`src/rtl/sa_pkg.sv`:
```
// Shared definitions for the systolic-array front end: sequencer states,
// default array geometry and the beat/flush counter width helper.
package sa_pkg;

  typedef enum logic [1:0] {
    IDLE,
    LOAD,
    STREAM,
    FLUSH
  } state_t;

  localparam int BIT_WIDTH = 8;
  localparam int ROWS      = 4;
  localparam int COLS      = 4;

  // Wide enough to hold a count of 0..n inclusive.
  function automatic int cntWidth(input int n);
    return (n < 1) ? 1 : $clog2(n + 1);
  endfunction

endpackage

```
`src/rtl/sa_input_sequencer_skew_line.sv`:
```
// Fixed-depth shift register used to delay one activation lane
// ({valid, data}) by its row's diagonal skew.
module skew_line #(
  parameter int depth = 1,
  parameter int width = 1
) (
  input  logic             i_clk,
  input  logic             i_rst_n,
  input  logic [width-1:0] i_d,
  output logic [width-1:0] o_q
);

  logic [width-1:0] r_stage [depth];

  always_ff @(posedge i_clk or negedge i_rst_n) begin
    if (!i_rst_n) begin
      for (int i = 0; i < depth; i++) r_stage[i] <= '0;
    end else begin
      r_stage[0] <= i_d;
      for (int i = 1; i < depth; i++) r_stage[i] <= r_stage[i-1];
    end
  end

  assign o_q = r_stage[depth-1];

endmodule

```
`src/rtl/sa_input_sequencer.sv`:
```
// Host-side feeder for a weight-stationary systolic array: shifts one weight
// tile down the columns, then streams skewed activation vectors into the rows.
module sa_input_sequencer
  import sa_pkg::*;
#(
  parameter int bit_width = BIT_WIDTH,
  parameter int rows      = ROWS,
  parameter int cols      = COLS
) (
  input  logic                      i_clk,
  input  logic                      i_rst_n,
  input  logic                      i_start,
  input  logic                      i_wt_valid,
  output logic                      o_wt_ready,
  input  logic [cols*bit_width-1:0] i_wt_data,
  input  logic                      i_act_valid,
  output logic                      o_act_ready,
  input  logic [rows*bit_width-1:0] i_act_data,
  input  logic                      i_act_last,
  output logic                      o_control,
  output logic [cols*bit_width-1:0] o_wt_col_out,
  output logic [rows*bit_width-1:0] o_data_row_out,
  output logic [rows-1:0]           o_data_row_vld,
  output logic                      o_busy,
  output logic                      o_done
);

  localparam int CW = cntWidth(rows);
  localparam logic [CW-1:0] LOAD_LAST  = CW'(rows - 1);
  localparam logic [CW-1:0] FLUSH_LAST = CW'((rows > 1) ? rows - 2 : 0);

  state_t                    r_state;
  state_t                    w_next;
  logic [CW-1:0]             r_count;
  logic                      r_done;
  logic                      r_control;
  logic [cols*bit_width-1:0] r_wtCol;
  logic                      w_wtAccept;
  logic                      w_actAccept;
  logic [rows*bit_width-1:0] w_injData;
  logic [bit_width:0]        w_laneQ [rows];

  assign w_wtAccept  = (r_state == LOAD)   && i_wt_valid;
  assign w_actAccept = (r_state == STREAM) && i_act_valid;

  always_comb begin
    w_next = r_state;
    case (r_state)
      IDLE:    if (i_start) w_next = LOAD;
      LOAD:    if (w_wtAccept && (r_count == LOAD_LAST)) w_next = STREAM;
      STREAM:  if (w_actAccept && i_act_last) w_next = (rows > 1) ? FLUSH : IDLE;
      FLUSH:   if (r_count == FLUSH_LAST) w_next = IDLE;
      default: w_next = IDLE;
    endcase
  end

  // One counter serves both phases: it restarts on every state change.
  always_ff @(posedge i_clk or negedge i_rst_n) begin
    if (!i_rst_n) begin
      r_state <= IDLE;
      r_count <= '0;
      r_done  <= 1'b0;
    end else begin
      r_state <= w_next;
      if (w_next != r_state) r_count <= '0;
      else if (w_wtAccept || (r_state == FLUSH)) r_count <= r_count + CW'(1);
      r_done <= ((r_state == STREAM) || (r_state == FLUSH)) && (w_next == IDLE);
    end
  end

  always_ff @(posedge i_clk or negedge i_rst_n) begin
    if (!i_rst_n) begin
      r_control <= 1'b0;
      r_wtCol   <= '0;
    end else begin
      r_control <= w_wtAccept;
      if (w_wtAccept) r_wtCol <= i_wt_data;
    end
  end

  assign w_injData = w_actAccept ? i_act_data : '0;

  // Lane r sits r+1 registers from acceptance, giving the diagonal wavefront.
  for (genvar g = 0; g < rows; g++) begin : g_lane
    skew_line #(
      .depth(g + 1),
      .width(bit_width + 1)
    ) u_skew (
      .i_clk  (i_clk),
      .i_rst_n(i_rst_n),
      .i_d    ({w_actAccept, w_injData[g*bit_width +: bit_width]}),
      .o_q    (w_laneQ[g])
    );
    assign o_data_row_out[g*bit_width +: bit_width] = w_laneQ[g][bit_width-1:0];
    assign o_data_row_vld[g]                        = w_laneQ[g][bit_width];
  end

  assign o_wt_ready   = (r_state == LOAD);
  assign o_act_ready  = (r_state == STREAM);
  assign o_busy       = (r_state != IDLE);
  assign o_done       = r_done;
  assign o_control    = r_control;
  assign o_wt_col_out = r_wtCol;

endmodule

```
`config.mk`:
```
export PLATFORM = asap7
export DESIGN_NAME = sa_input_sequencer
export DESIGN_NICKNAME = d
export VERILOG_FILES = /design/src/rtl/sa_pkg.sv /design/src/rtl/sa_input_sequencer_skew_line.sv /design/src/rtl/sa_input_sequencer.sv
export SDC_FILE = /design/constraint.sdc
export NUM_CORES = 1
export LEC_CHECK = 0
export ABC_AREA = 1
export BUFFER_PORTS_ARGS = -buffer_cell BUFx2_ASAP7_75t_R
export CAP_MARGIN = 20
export CORE_MARGIN = 1.2
export CORE_UTILIZATION = 25
export CORNER = BC
export CTS_CLUSTER_DIAMETER = 5
export DETAILED_ROUTE_END_ITERATION = 12
export PLACE_DENSITY = 0.52
export SYNTH_ARGS = -nofsm -noshare
export SYNTH_HDL_FRONTEND = slang
export SYNTH_SLANG_ARGS = --single-unit
```
`constraint.sdc`:
```
# times in ps, capacitances in fF
create_clock -name i_clk -period 190 [get_ports i_clk]
set_input_delay 0 -clock i_clk [delete_from_list [all_inputs] [get_ports i_clk]]
set_output_delay 0 -clock i_clk [all_outputs]
set_load 3 [all_outputs]
```
# Yosys cells after proc, flatten, opt, wreduce, memory -nomap -nowiden
# Index checks and enable logic that the tools add are counted.
dict set report word_totals {
  reg_bits 129
  out_inout_bits 73
  inputBits 70
  elab_cells 41
}
dict set report classes {
  add_sub_neg 1
  n_mux 8
  n_eq_ne 6
  n_reduce_logical 11
}
# op count
set op_table {}
lappend op_table {{$mux W32} 1}
lappend op_table {{$mux W2} 4}
lappend op_table {{$pmux W2 S4} 1}
lappend op_table {{$eq A3 B2 Y1 const B} 2}
lappend op_table {{$mux W3} 2}
lappend op_table {{$logic_and A1 B1 Y1} 5}
lappend op_table {{$eq A2 B2 Y1 const B} 2}
lappend op_table {{$logic_not A2 Y1} 2}
lappend op_table {{$reduce_bool A2 Y1} 2}
lappend op_table {{$add A3 B1 Y3 const B} 1}
lappend op_table {{$eq A2 B1 Y1 const B} 1}
lappend op_table {{$logic_or A1 B1 Y1} 2}
lappend op_table {{$ne A2 B2 Y1} 1}

# Depth between registers and ports, before layout
# Gate-level depths: netlist (run 1).
dict set report depth {
  depth_word 7
  mapped_depth 7
  ltp_nobuf 7
}

# Cells and area by module
# Synthesis (run 1) repeated with hierarchy kept, for this count alone.
dict set report hier_totals {
  cells_unflattened 433
  area_unflattened_um2 72.769
}
# mod cells_each area_each_um2 n_inst
set by_module_without_submodules {}
lappend by_module_without_submodules {sa_input_sequencer 222 29.947 1}
lappend by_module_without_submodules {{skew_line (g_lane[3].u_skew)} 82 16.971 1}
lappend by_module_without_submodules {{skew_line (g_lane[2].u_skew)} 64 12.903 1}
lappend by_module_without_submodules {{skew_line (g_lane[1].u_skew)} 46 8.835 1}
lappend by_module_without_submodules {{skew_line (g_lane[0].u_skew)} 19 4.112 1}

# Worst setup path after synthesis (run 1)
# OpenSTA, ideal clock, no wires.
dict set report synth_path {
  path_kind {register to register}
  start {register r_state[0]}
  end {register r_count[0]}
  path_buffers 0
  arrival_time_ps 148.7
  path_stages_with_launch 8
  t_required_ps 174.9
  slack_ps 26.2
  synth_period_minus_slack_ps 163.8
  path_cell_list {DFFASRHQNx1 -> INVx3 -> NOR2x2 -> NAND2x1 -> OAI21x1 -> OAI21x1 -> NAND2x1 -> AOI21x1}
}
dict set report synth_via {
  elab_chain_cells 7
}
# item line
set synth_lines {}
lappend synth_lines {{start: declaration} sa_input_sequencer.sv:32} ;# state_t r_state;
lappend synth_lines {{start signal: assignment} sa_input_sequencer.sv:64} ;# r_state <= w_next;
lappend synth_lines {{$eq A2 B2 Y1 / $eq A2 B1 Y1 (equally long branches)} {sa_input_sequencer.sv:44, sa_input_sequencer.sv:48, sa_input_sequencer.sv:43}}
lappend synth_lines {{$logic_and A1 B1 Y1, on equally long branches} {sa_input_sequencer.sv:44, sa_input_sequencer.sv:43}}
lappend synth_lines {{$logic_and A1 B1 Y1, on equally long branches} {sa_input_sequencer.sv:51, sa_input_sequencer.sv:50}}
lappend synth_lines {{$mux W2, on equally long branches} {sa_input_sequencer.sv:51, sa_input_sequencer.sv:50}}
lappend synth_lines {{$pmux W2 S4} sa_input_sequencer.sv:48} ;# case (r_state)
lappend synth_lines {{$ne A2 B2 Y1} sa_input_sequencer.sv:65} ;# if (w_next != r_state) r_count <= '0;
lappend synth_lines {{$mux W3 / $reduce_bool A2 Y1 (equally long branches)} --}
lappend synth_lines {{end signal: assignment} sa_input_sequencer.sv:66} ;# else if (w_wtAccept || (r_state == FLUSH)) r_count <= r_count + CW'(1);
lappend synth_lines {{end: declaration} sa_input_sequencer.sv:34} ;# logic [CW-1:0] r_count;
# Several ways; a longest one is shown, not always the timed one.
# A chain may end at the register's enable or synchronous reset.

# Worst setup path in the final report (run 1)
dict set report layout_path {
  start {register r_state[0]}
  end {register r_wtCol[28], in the netlist o_wt_col_out[28]}
}
dict set report layout_via {
  elab_chain_cells 2
}
# item line
set layout_lines {}
lappend layout_lines {{$eq A2 B1 Y1} sa_input_sequencer.sv:43} ;# assign w_wtAccept = (r_state == LOAD) && i_wt_valid;
lappend layout_lines {{$logic_and A1 B1 Y1} sa_input_sequencer.sv:43}
lappend layout_lines {{end signal: assignment} sa_input_sequencer.sv:77} ;# if (w_wtAccept) r_wtCol <= i_wt_data;
lappend layout_lines {{end: declaration} sa_input_sequencer.sv:37} ;# logic [cols*bit_width-1:0] r_wtCol;
# No other way between the ends.

==> results.yml, run 1 <==
floorplanning:
  fp.dieH_um: 18.8
  rows: 60
  core_sq_um: 265
  fp.dieW_um: 18.8
  start_util: 0.254
  io_pins: 143
  fp.dieArea_sq_um: 354
placement:
  dp_cells: 772
  place_congestion: 0.523
  place_hpwl_um: 962
  post-place-ws_ps: 26.1
  place_area_sq_um: 84.5
  io_buffers: 142
detailed_routing:
  drtIter0Drc: 130
  drt_wl_total_um: 1640
  ant_nets: 0
  drc: 0
  viasPerCell: 4.91
  wl_per_cell_um: 1.43
  vias: 5655
  firstDrtPassIters: 2
setup_path:
  worstPathCellList: "INVx3 > BUFx3 > NAND2x2 > NOR2x2 > BUFx6f > NOR2x1 > AO21x1"
  startpoint_type: "flip-flop"
  crit_buf_inv: 3
  critPathRequiredTime_ps: 236
  cp_max_fo: 36
  crit_family: "buffers and inverters"
  worst_ep_arrival_time_ps: 231
  timing_worst_setup_path_type: "reg2reg"
  end_kind: "flip-flop"
  cp_slowest_cell: "DFFASRHQNx1"
  critPathMaxStageDelay_ps: 48
finish:
  n_antenna_cell: 0
  post-route-cell-area_sq_um: 117
  final_layout_size_suffix_gt1_frac: 0.526
  syn2layout_area_growth_pct: 73.5
  final_nets: 1089
  stdcell_count: 1152
  final_core_util: 0.441
sta:
  worst_pin_slew_ps: 128
  fmax_mhz: 5420
  finalSetupTns_ps: 0
  final-hold-violation-count: 0
  setup_violations: 0
  fin_crit_ps: 185
  finalCritPeriodShare: 0.971
  fin_skew_ps: 5.27
  setup_slack_ps: 5.48
  rsz0062_at_grt: "no"
  fin_hold_ws_ps: 2.72
  slew_headroom: 0.601
  slew_viol_final: 0
power_and_ir_drop:
  p_leak_nw: 52.2
  pwr_density_cell_nw_per_um2: 28300
  design_power_total_mw: 3.31
  vdd_drop_max_uv: 11500
synth:
  synth-seq-cells: 123
  netlist_area_sq_um: 67.4
  syn_inst: 418
  synth_top_area_share: 0.692
  synth.distinct_cells: 22
  yosysWarnings: 1
  synth-seq-area-share: 0.692
  yosys.area.top_type: "DFFASRHQNx1"
  syn_area_per_cell_sq_um: 0.161
  ys_top_cells_by_area: "DFFASRHQNx1 69%, INVx1 8.4%, AND3x1 4.3%, NOR2x1 4.3%, AO21x1 4.2%"
grt:
  grt_use_total: 0.0484
  grt_pass1_vias: 4597
  grt_pass1_wl_um: 2200
  overflow: 0
  grt_max_degree: 37
clock_network:
  cts_root_buf: "BUFx4"
  cts_buffers: 17
  cts.sinks: 123
  h-tree-depth: 4
  path_clk_slew_ps: 13
  insertion_delay_ps: 63
  cts_tree: "done"
  cts_buffer_depth: 2
min_path:
  hp-class: "in2reg"
run_status:
  status: "finished clean"
flow_run:
  drv_cap: 0
[registers in the layout, summed over array words and instances (netlist names)]
| register | cells |
|---|---|
| g_lane.u_skew.r_stage | 48 |
| g_lane.u_skew.o_q | 36 |
| r_state | 2 |
| r_count | 3 |
| o_done | 1 |
| o_control | 1 |
| o_wt_col_out | 32 |
[logic make-up (layout without fill, tap and decap cells)]
logic type,count (synthesis),count (layout),share of synthesized area
AOI/OAI and AO/OA,41,41,0.0569
xor gates and xnor gates,3,3,0.00714
buffers and inverters,171,663,0.135
DFF,123,123,0.692
other,1,123,0.000649
and+or+nand+nor,79,79,0.108
[worst paths after layout]
| path | start | end | slack, ps | depth (start not counted) |
|---|---|---|---|---|
| max | r_state[0] | o_wt_col_out[28] | 5 | 7 |
| max in group asynchronous | i_rst_n | g_lane[3].u_skew.o_q[1] | 142 | 6 |
| min | i_act_valid | g_lane[0].u_skew.o_q[8] | 3 | 7 |
| max reg2reg | r_state[0] | o_wt_col_out[28] | 5 | 7 |
| min in group asynchronous | i_rst_n | g_lane[1].u_skew.r_stage[12] | 8 | 6 |
| min reg2reg | g_lane[2].u_skew.r_stage[16] | g_lane[2].u_skew.o_q[7] | 26 | 1 |
[cells in the final DEF, fill, tap and decap left out, types with 4 or more instances in the layout]
master	Yosys	layout
AO21x1	32	32
TIEHIx1	1	123
INVx4	0	4
CKINVDCx6p67	0	5
NAND2x1	5	5
BUFx2	36	483
OAI21x1	4	4
DFFASRHQNx1	123	123
INVx1	129	129
AOI21x1	4	4
NOR2x1	33	33
BUFx10	0	16
AND3x1	33	33
BUFx6f	2	5
BUFx3	2	11
[worst register-to-register path, stage by stage (launching register included)]
cell and delay [ps]:
DFFASRHQNx1 48, INVx3 9, BUFx3 18, NAND2x2 11, NOR2x2 16, BUFx6f 27
NOR2x1 26, AO21x1 13
[cells in the mapped netlist (all sizes together)]
cell type	n
AO21	32
NAND3	2
NOR2	35
AOI21	4
DFFASRHQN	123
XOR2	3
INV	130
OR2	1
NOR3	1
AND2	1
AND3	33
TIEHI	1
NAND2	6
OA21	1
OAI21	4
BUF	41
[routing by layer]
layer / GRT usage / wire length [um] / vias to the layer above
M5: 0.0265 / 125 / 0
M1: - / - / 2249
M4: 0.0210 / 97 / 129
M2: 0.0907 / 546 / 3006
M7: 0 / 0 / -
M3: 0.0995 / 874 / 271
M6: 0 / 0 / 0
[power breakdown]
group,internal [mW],switching (mW),leakage [nW]
Combinational,0.563,0.614,34.7
Clock,0.570,0.526,4.66
Sequential,0.915,0.121,12.8
[cell type report]
type | count | area (sq um)
clock buffers | 17 | 3.37
clock inverters | 15 | 3.37
fillers | 1268 | 148
inverters | 130 | 5.72
multi-input cells | 123 | 11.6
flip-flops and latches | 123 | 46.6
well taps | 120 | 3.50
tie cells | 123 | 5.38
repair buffers | 501 | 37.3
[timing repair]
action / 4_1_cts / 5_1_grt
resized for setup: 2 / 3
endpoints found under the hold margin: 178 / 178
setup buffers: 2 / 2
endpoints found under the setup margin: 1 / 1
gates cloned: 0 / 1
hold buffers: 163 / 180
No activity file was read; power rests on OpenSTA's default activity.
==> run 2, diff against run 1 <==
--- a/config.mk
+++ b/config.mk
@@ -14,6 +14,7 @@
 export CTS_CLUSTER_DIAMETER = 5
 export DETAILED_ROUTE_END_ITERATION = 12
 export PLACE_DENSITY = 0.52
+export SETUP_SLACK_MARGIN = 20.0
 export SYNTH_ARGS = -nofsm -noshare
 export SYNTH_HDL_FRONTEND = slang
 export SYNTH_SLANG_ARGS = --single-unit
==> run 2 against run 1 <==
Combinational power increased by 5%. Routed wire length increased by 4.3%. Cell count increased by 0.35%. First-iteration DRC count decreased by 5.4%. Non-clock buffer count increased by 4. Clock power about the same. Setup slack improved by 8.4 ps. Via count increased by 0.28%. Clock-buffer cell count unchanged. Critical path depth unchanged. Power increased by 2.0%. Sequential power about the same. Critical path type unchanged. Largest cell class unchanged. Largest power group unchanged.
==> results.yml, run 2 (synthesis gave the netlist of run 1 again) <==
setup_path:
  worstPathCellList: "INVx3 > BUFx6f > NAND2x2 > NOR2x2 > BUFx12f > NOR2x1 > AO21x1"
  rr_endpoint: "o_wt_col_out[28]"
  reg2reg_depth: 7
  timing_worst_setup_path_type: "reg2reg"
  end_kind: "flip-flop"
  critPathRequiredTime_ps: 236
  cp_slowest_cell: "DFFASRHQNx1"
  startpoint_type: "flip-flop"
  worst_ep_arrival_time_ps: 222
  cp_max_fo: 36
  r2r_setup_slack_ps: 14
  critPathMaxStageDelay_ps: 48
  r2r-start: "r_state[0]"
grt:
  grt_max_degree: 37
  overflow: 0
  grt_pass1_wl_um: 2260
  grt_pass1_vias: 4670
  grt_use_total: 0.0499
floorplanning:
  fp.dieArea_sq_um: 354
  core_sq_um: 265
  fp.dieH_um: 18.8
  rows: 60
  io_pins: 143
  start_util: 0.254
  fp.dieW_um: 18.8
detailed_routing:
  drtIter0Drc: 123
  wl_per_cell_um: 1.48
  drc: 0
  viasPerCell: 4.91
  firstDrtPassIters: 4
  drt_wl_total_um: 1710
  ant_nets: 0
  vias: 5671
sta:
  rsz0062_at_grt: "yes"
  finalCritPeriodShare: 0.927
  worst_pin_slew_ps: 128
  finalSetupTns_ps: 0
  fin_skew_ps: 5.01
  setup_violations: 0
  fmax_mhz: 5680
  slew_viol_final: 0
  final-hold-violation-count: 0
  fin_crit_ps: 176
  slew_headroom: 0.600
clock_network:
  cts_buffer_depth: 2
  cts_root_buf: "BUFx4"
  h-tree-depth: 4
  cts.sinks: 123
  cts_buffers: 17
  cts_tree: "done"
  insertion_delay_ps: 63
  path_clk_slew_ps: 14
finish:
  final_cell_mix: "479 x BUFx2, 127 x INVx1, 123 x DFFASRHQNx1, 123 x TIEHIx1"
  final_core_util: 0.445
  final_nets: 1093
  regMostFlops: "g_lane.u_skew.r_stage"
  largest_reg_flops: 48
  final_layout_size_suffix_gt1_frac: 0.531
  final_common_cell: "BUFx2"
  syn2layout_area_growth_pct: 75.0
  n_antenna_cell: 0
run_status:
  status: "finished clean"
placement:
  io_buffers: 142
  place_hpwl_um: 962
  place_congestion: 0.523
min_path:
  whs_endpoint: "g_lane[0].u_skew.o_q[8]"
  min-delay-start: "i_act_valid"
  hold-path-cell-count: 7
  hp-class: "in2reg"
power_and_ir_drop:
  p_leak_nw: 52.9
  pwr_density_cell_nw_per_um2: 28600
  vdd_drop_max_uv: 11700
flow_run:
  drv_cap: 0
==> run 2: cell types whose count changed in the layout (fill, tap and decap cells not counted), sizes merged <==
cell	change
BUF	+4
==> run 2: critical path, delay by kind of cell (launching register included) <==
kind / cells / cell delay [ps]
compound gates: 1 / 13
buf+inv: 3 / 46
flops: 1 / 48
simple gates: 3 / 40
==> run 2: stage by stage <==
step	cell area [sq um]	power (mW)	worst slack, ps	std cells	hold slack [ps]
5_1_grt	118	3.49	8.44	1156	1.97
2_1_floorplan	72.7	1.75	26.2	540	-16.9
3_3_place_gp	84.5	2.01	28.5	772	10.9
3_5_place_dp	84.5	2.02	26.1	772	12.1
6_report	118	3.38	13.9	1156	2.47
4_1_cts	104	3.27	16.2	975	-34.9
==> run 2: per-layer routing <==
| metal | track usage | wire length, um | vias to the layer above |
|---|---|---|---|
| M7 | 0 | 0 | - |
| M6 | 0 | 0 | 0 |
| M5 | 0.0254 | 124 | 0 |
| M4 | 0.0207 | 102 | 125 |
| M3 | 0.107 | 942 | 269 |
| M2 | 0.0907 | 545 | 3020 |
| M1 | - | - | 2257 |
==> run 2: area by class of cell <==
type | count | area, sq um
Clock buffer | 17 | 3.37
Clock inverter | 15 | 3.37
Fill cell | 1253 | 147
Inverter | 130 | 5.76
Multi-Input combinational cell | 123 | 11.7
Sequential cell | 123 | 46.6
Tap cell | 120 | 3.50
Tie cell | 123 | 5.38
Timing Repair Buffer | 505 | 38.1
==> run 2: repair_timing <==
action | 4_1_cts | 5_1_grt
endpoints found under the hold margin | 178 | 65
cloned | 1 | 0
pin swaps | 2 | 0
hold buffers | 164 | 177
setup buffers | 6 | 4
setup endpoints to repair | 2 | 53
resized for setup | 15 | 5
==> run 2: how the worst max path moves through the flow <==
| stage | start | end |
|---|---|---|
| detailed placement | r_state[0] | o_wt_col_out[14] |
| global placement | r_state[0] | o_wt_col_out[14] |
| CTS | r_state[0] | o_wt_col_out[4] |
| global route | r_state[0] | o_wt_col_out[5] |
| finish | r_state[0] | o_wt_col_out[28] |
| floorplan | r_state[0] | r_count[0] |
==> run 2: power by group <==
group          total (mW)  leakage [nW]  switching [mW]  internal (mW)
Clock                1.10          4.66           0.526          0.570
Combinational        1.24          35.4           0.632          0.611
Sequential           1.04          12.8           0.121          0.915
Total                3.38          52.9            1.28           2.10
==> run 3, diff against run 2 <==
--- a/config.mk
+++ b/config.mk
@@ -7,14 +7,16 @@
 export LEC_CHECK = 0
 export ABC_AREA = 1
 export BUFFER_PORTS_ARGS = -buffer_cell BUFx2_ASAP7_75t_R
-export CAP_MARGIN = 20
+export CAP_MARGIN = 25
 export CORE_MARGIN = 1.2
 export CORE_UTILIZATION = 25
 export CORNER = BC
 export CTS_CLUSTER_DIAMETER = 5
 export DETAILED_ROUTE_END_ITERATION = 12
-export PLACE_DENSITY = 0.52
+export PLACE_DENSITY = 0.51
 export SETUP_SLACK_MARGIN = 20.0
 export SYNTH_ARGS = -nofsm -noshare
 export SYNTH_HDL_FRONTEND = slang
+export SYNTH_HIERARCHICAL = 1
+export SYNTH_MINIMUM_KEEP_SIZE = 0
 export SYNTH_SLANG_ARGS = --single-unit
==> run 3 against run 2 <==
Design area grew 5.1%. Critical path type unchanged. Register-to-register slack worse by 3 ps. Routed wire length fell by 4.4%. Setup slack got worse by 2.7 ps. Power up 2.0%. Sequential power is 4% higher. Cell count is 2.1% higher. Global-route usage is 0.22 points lower.
==> results.yml, run 3 <==
setup_path:
  worstPathCellList: "INVx3 > BUFx6f > NAND2x2 > NOR2x2 > BUFx6f > NOR2x1 > AO21x2"
  cp_max_fo: 27
  rr_endpoint: "o_wt_col_out[22]"
  startpoint_type: "flip-flop"
  critPathMaxStageDelay_ps: 50
  critPathRequiredTime_ps: 238
  end_kind: "flip-flop"
  critPathMostFrequentCell: "BUFx6f"
  r2r_setup_slack_ps: 11
  worst_ep_arrival_time_ps: 227
  cp-startpoint: "r_state[0]"
  r2r-start: "r_state[0]"
  cp_slowest_cell: "DFFASRHQNx1"
  reg2reg_depth: 7
  timing_worst_setup_path_type: "reg2reg"
clock_network:
  h-tree-depth: 4
  insertion_delay_ps: 64
  cts_root_buf: "BUFx4"
  path_clk_slew_ps: 16
  cts_buffer_depth: 2
  cts_tree: "done"
  cts_buffers: 17
  cts.sinks: 129
finish:
  largest_reg_flops: 54
  n_fill_cell: 1344
  n_antenna_cell: 0
  regMostFlops: "g_lane.u_skew/r_stage"
  final_common_cell: "BUFx2"
  multiInputGateArea_sq_um: 11.9
  final_nets: 1113
  final_layout_size_suffix_gt1_frac: 0.618
  regArea_sq_um: 48.9
  final_cell_mix: "478 x BUFx2, 129 x DFFASRHQNx1, 129 x TIEHIx1"
  syn2layout_area_growth_pct: 70.1
sta:
  fin_crit_ps: 179
  finalSetupTns_ps: 0
  rsz0062_at_grt: "yes"
  finalCritPeriodShare: 0.941
  slew_viol_final: 0
  fin_skew_ps: 5.19
  slew_headroom: 0.633
  final-hold-violation-count: 0
  fin_hold_ws_ps: 5.18
  fmax_mhz: 5590
  setup_slack_ps: 11.2
  setup_violations: 0
  worst_pin_slew_ps: 118
detailed_routing:
  viasPerCell: 4.83
  vias: 5703
  firstDrtPassIters: 3
  wl_per_cell_um: 1.39
  drc: 0
  drtIter0Drc: 106
  ant_nets: 0
  drt_wl_total_um: 1640
flow_run:
  drv_cap: 0
grt:
  grt_pass1_wl_um: 2270
  overflow: 0
  grt_use_total: 0.0476
  grt_max_degree: 33
  grt_pass1_vias: 4939
placement:
  place_congestion: 0.520
  post-place-ws_ps: 26.0
  io_buffers: 142
  place_hpwl_um: 992
synth:
  synth_top_area_share: 0.672
  async_flop_share: 1.00
  yosysWarnings: 36
  yosys.area.top_type: "DFFASRHQNx1"
  synth_top_flop_cell: "DFFASRHQNx1"
  synth.distinct_cells: 23
  synth-seq-area-share: 0.672
  syn_inst: 433
  netlist_area_sq_um: 72.8
  syn_area_per_cell_sq_um: 0.168
  ys_top_cells_by_count: "129 x DFFASRHQNx1, 91 x INVx3, 45 x INVx1, 35 x BUFx2"
  yosysMostFrequentCell: "DFFASRHQNx1"
  synth-seq-cells: 129
  ys_top_cells_by_area: "DFFASRHQNx1 67%, INVx3 9.1%, AND3x1 4.0%, NOR2x1 4.0%, BUFx2 3.5%"
power_and_ir_drop:
  pwr_density_cell_nw_per_um2: 27800
  design_power_total_mw: 3.44
  vdd_drop_max_uv: 10600
  p_leak_nw: 57.7
run_status:
  status: "finished clean"
min_path:
  hold-path-cell-count: 7
  whs_endpoint: "g_lane[3].u_skew/r_stage[34]"
  min-delay-start: "i_act_data[31]"
  hp-class: "in2reg"
floorplanning:
  fp.dieArea_sq_um: 379
  fp.dieW_um: 19.5
  io_pins: 143
  fp.dieH_um: 19.5
  rows: 62
  core_sq_um: 285
  start_util: 0.256
==> run 3: cell count changes after synthesis <==
cell         previous run  this run
INVx3                   1        91
INVx1                 129        45
AO21x1                 32        22
AO21x2                  0        10
DFFASRHQNx1           123       129
TIEHIx1                 1         5
BUFx2                  36        35
==> run 3: per-layer routing <==
metal  vias up  routed length (um)  GRT usage
M1        2297                   -          -
M2        3012                 503     0.0793
M3         265                 906      0.104
M4         129                 106     0.0218
M5           0                 122     0.0283
M6           0                   0          0
M7           -                   0          0
==> run 3: layout make-up <==
type	instances	area share
clock buffer	17	0.0272
clock inverter	15	0.0272
inverter	136	0.0702
multi-input combinational	123	0.0960
sequential	129	0.395
tap	124	0.0292
tie	129	0.0456
timing repair buffer	507	0.310
==> run 3: what timing repair did <==
item	4_1_cts	5_1_grt
endpoints found under the hold margin	204	64
gates resized for setup	17	12
pin swaps	4	8
setup buffers	7	5
cloned	1	0
endpoints found under the setup margin	2	36
hold buffers	168	172
==> run 3: per-stage QoR <==
step           utilization  cell area, sq um  std cells
6_report             0.435               124       1180
5_1_grt              0.435               124       1180
4_1_cts              0.388               110       1003
3_5_place_dp         0.317              90.2        795
3_3_place_gp         0.317              90.2        795
2_1_floorplan            -              78.2        557
==> run 3: where the power goes <==
part	internal (mW)	leakage, nW	switching, mW
Combinational	0.637	39.7	0.636
Clock	0.567	4.58	0.526
Sequential	0.947	13.4	0.132
==> run 3: cell families (layout without fill, tap and decap cells) <==
kind of cell           after synthesis  count (layout)  synth area share
AO/OA/AOI/OAI                       41              41            0.0547
XOR/XNOR                             3               3           0.00661
buffers and inverters              176             675             0.163
flip-flops                         129             129             0.672
other                                5             129           0.00301
AND/OR/NAND/NOR                     79              79             0.100
==> run 3: how the worst max path moves through the flow <==
| stage | end | slack, ps | depth (start not counted) |
|---|---|---|---|
| 2_1_floorplan | r_count[0] | 26 | 7 |
| 3_3_place_gp | g_lane[3].u_skew/r_stage[29] | 28 | 4 |
| 3_5_place_dp | g_lane[2].u_skew/r_stage[25] | 26 | 4 |
| 4_1_cts | o_wt_ready | 16 | 5 |
| 5_1_grt | o_wt_col_out[22] | 11 | 7 |
| 6_report | o_wt_col_out[22] | 11 | 7 |
==> run 3: worst max-delay path, delay by kind of cell, from the launching register on <==
| family | cells | cell delay [ps] |
|---|---|---|
| AOI/OAI and AO/OA | 1 | 14 |
| buffers and inverters | 3 | 47 |
| DFF | 1 | 50 |
| and+or+nand+nor | 3 | 38 |
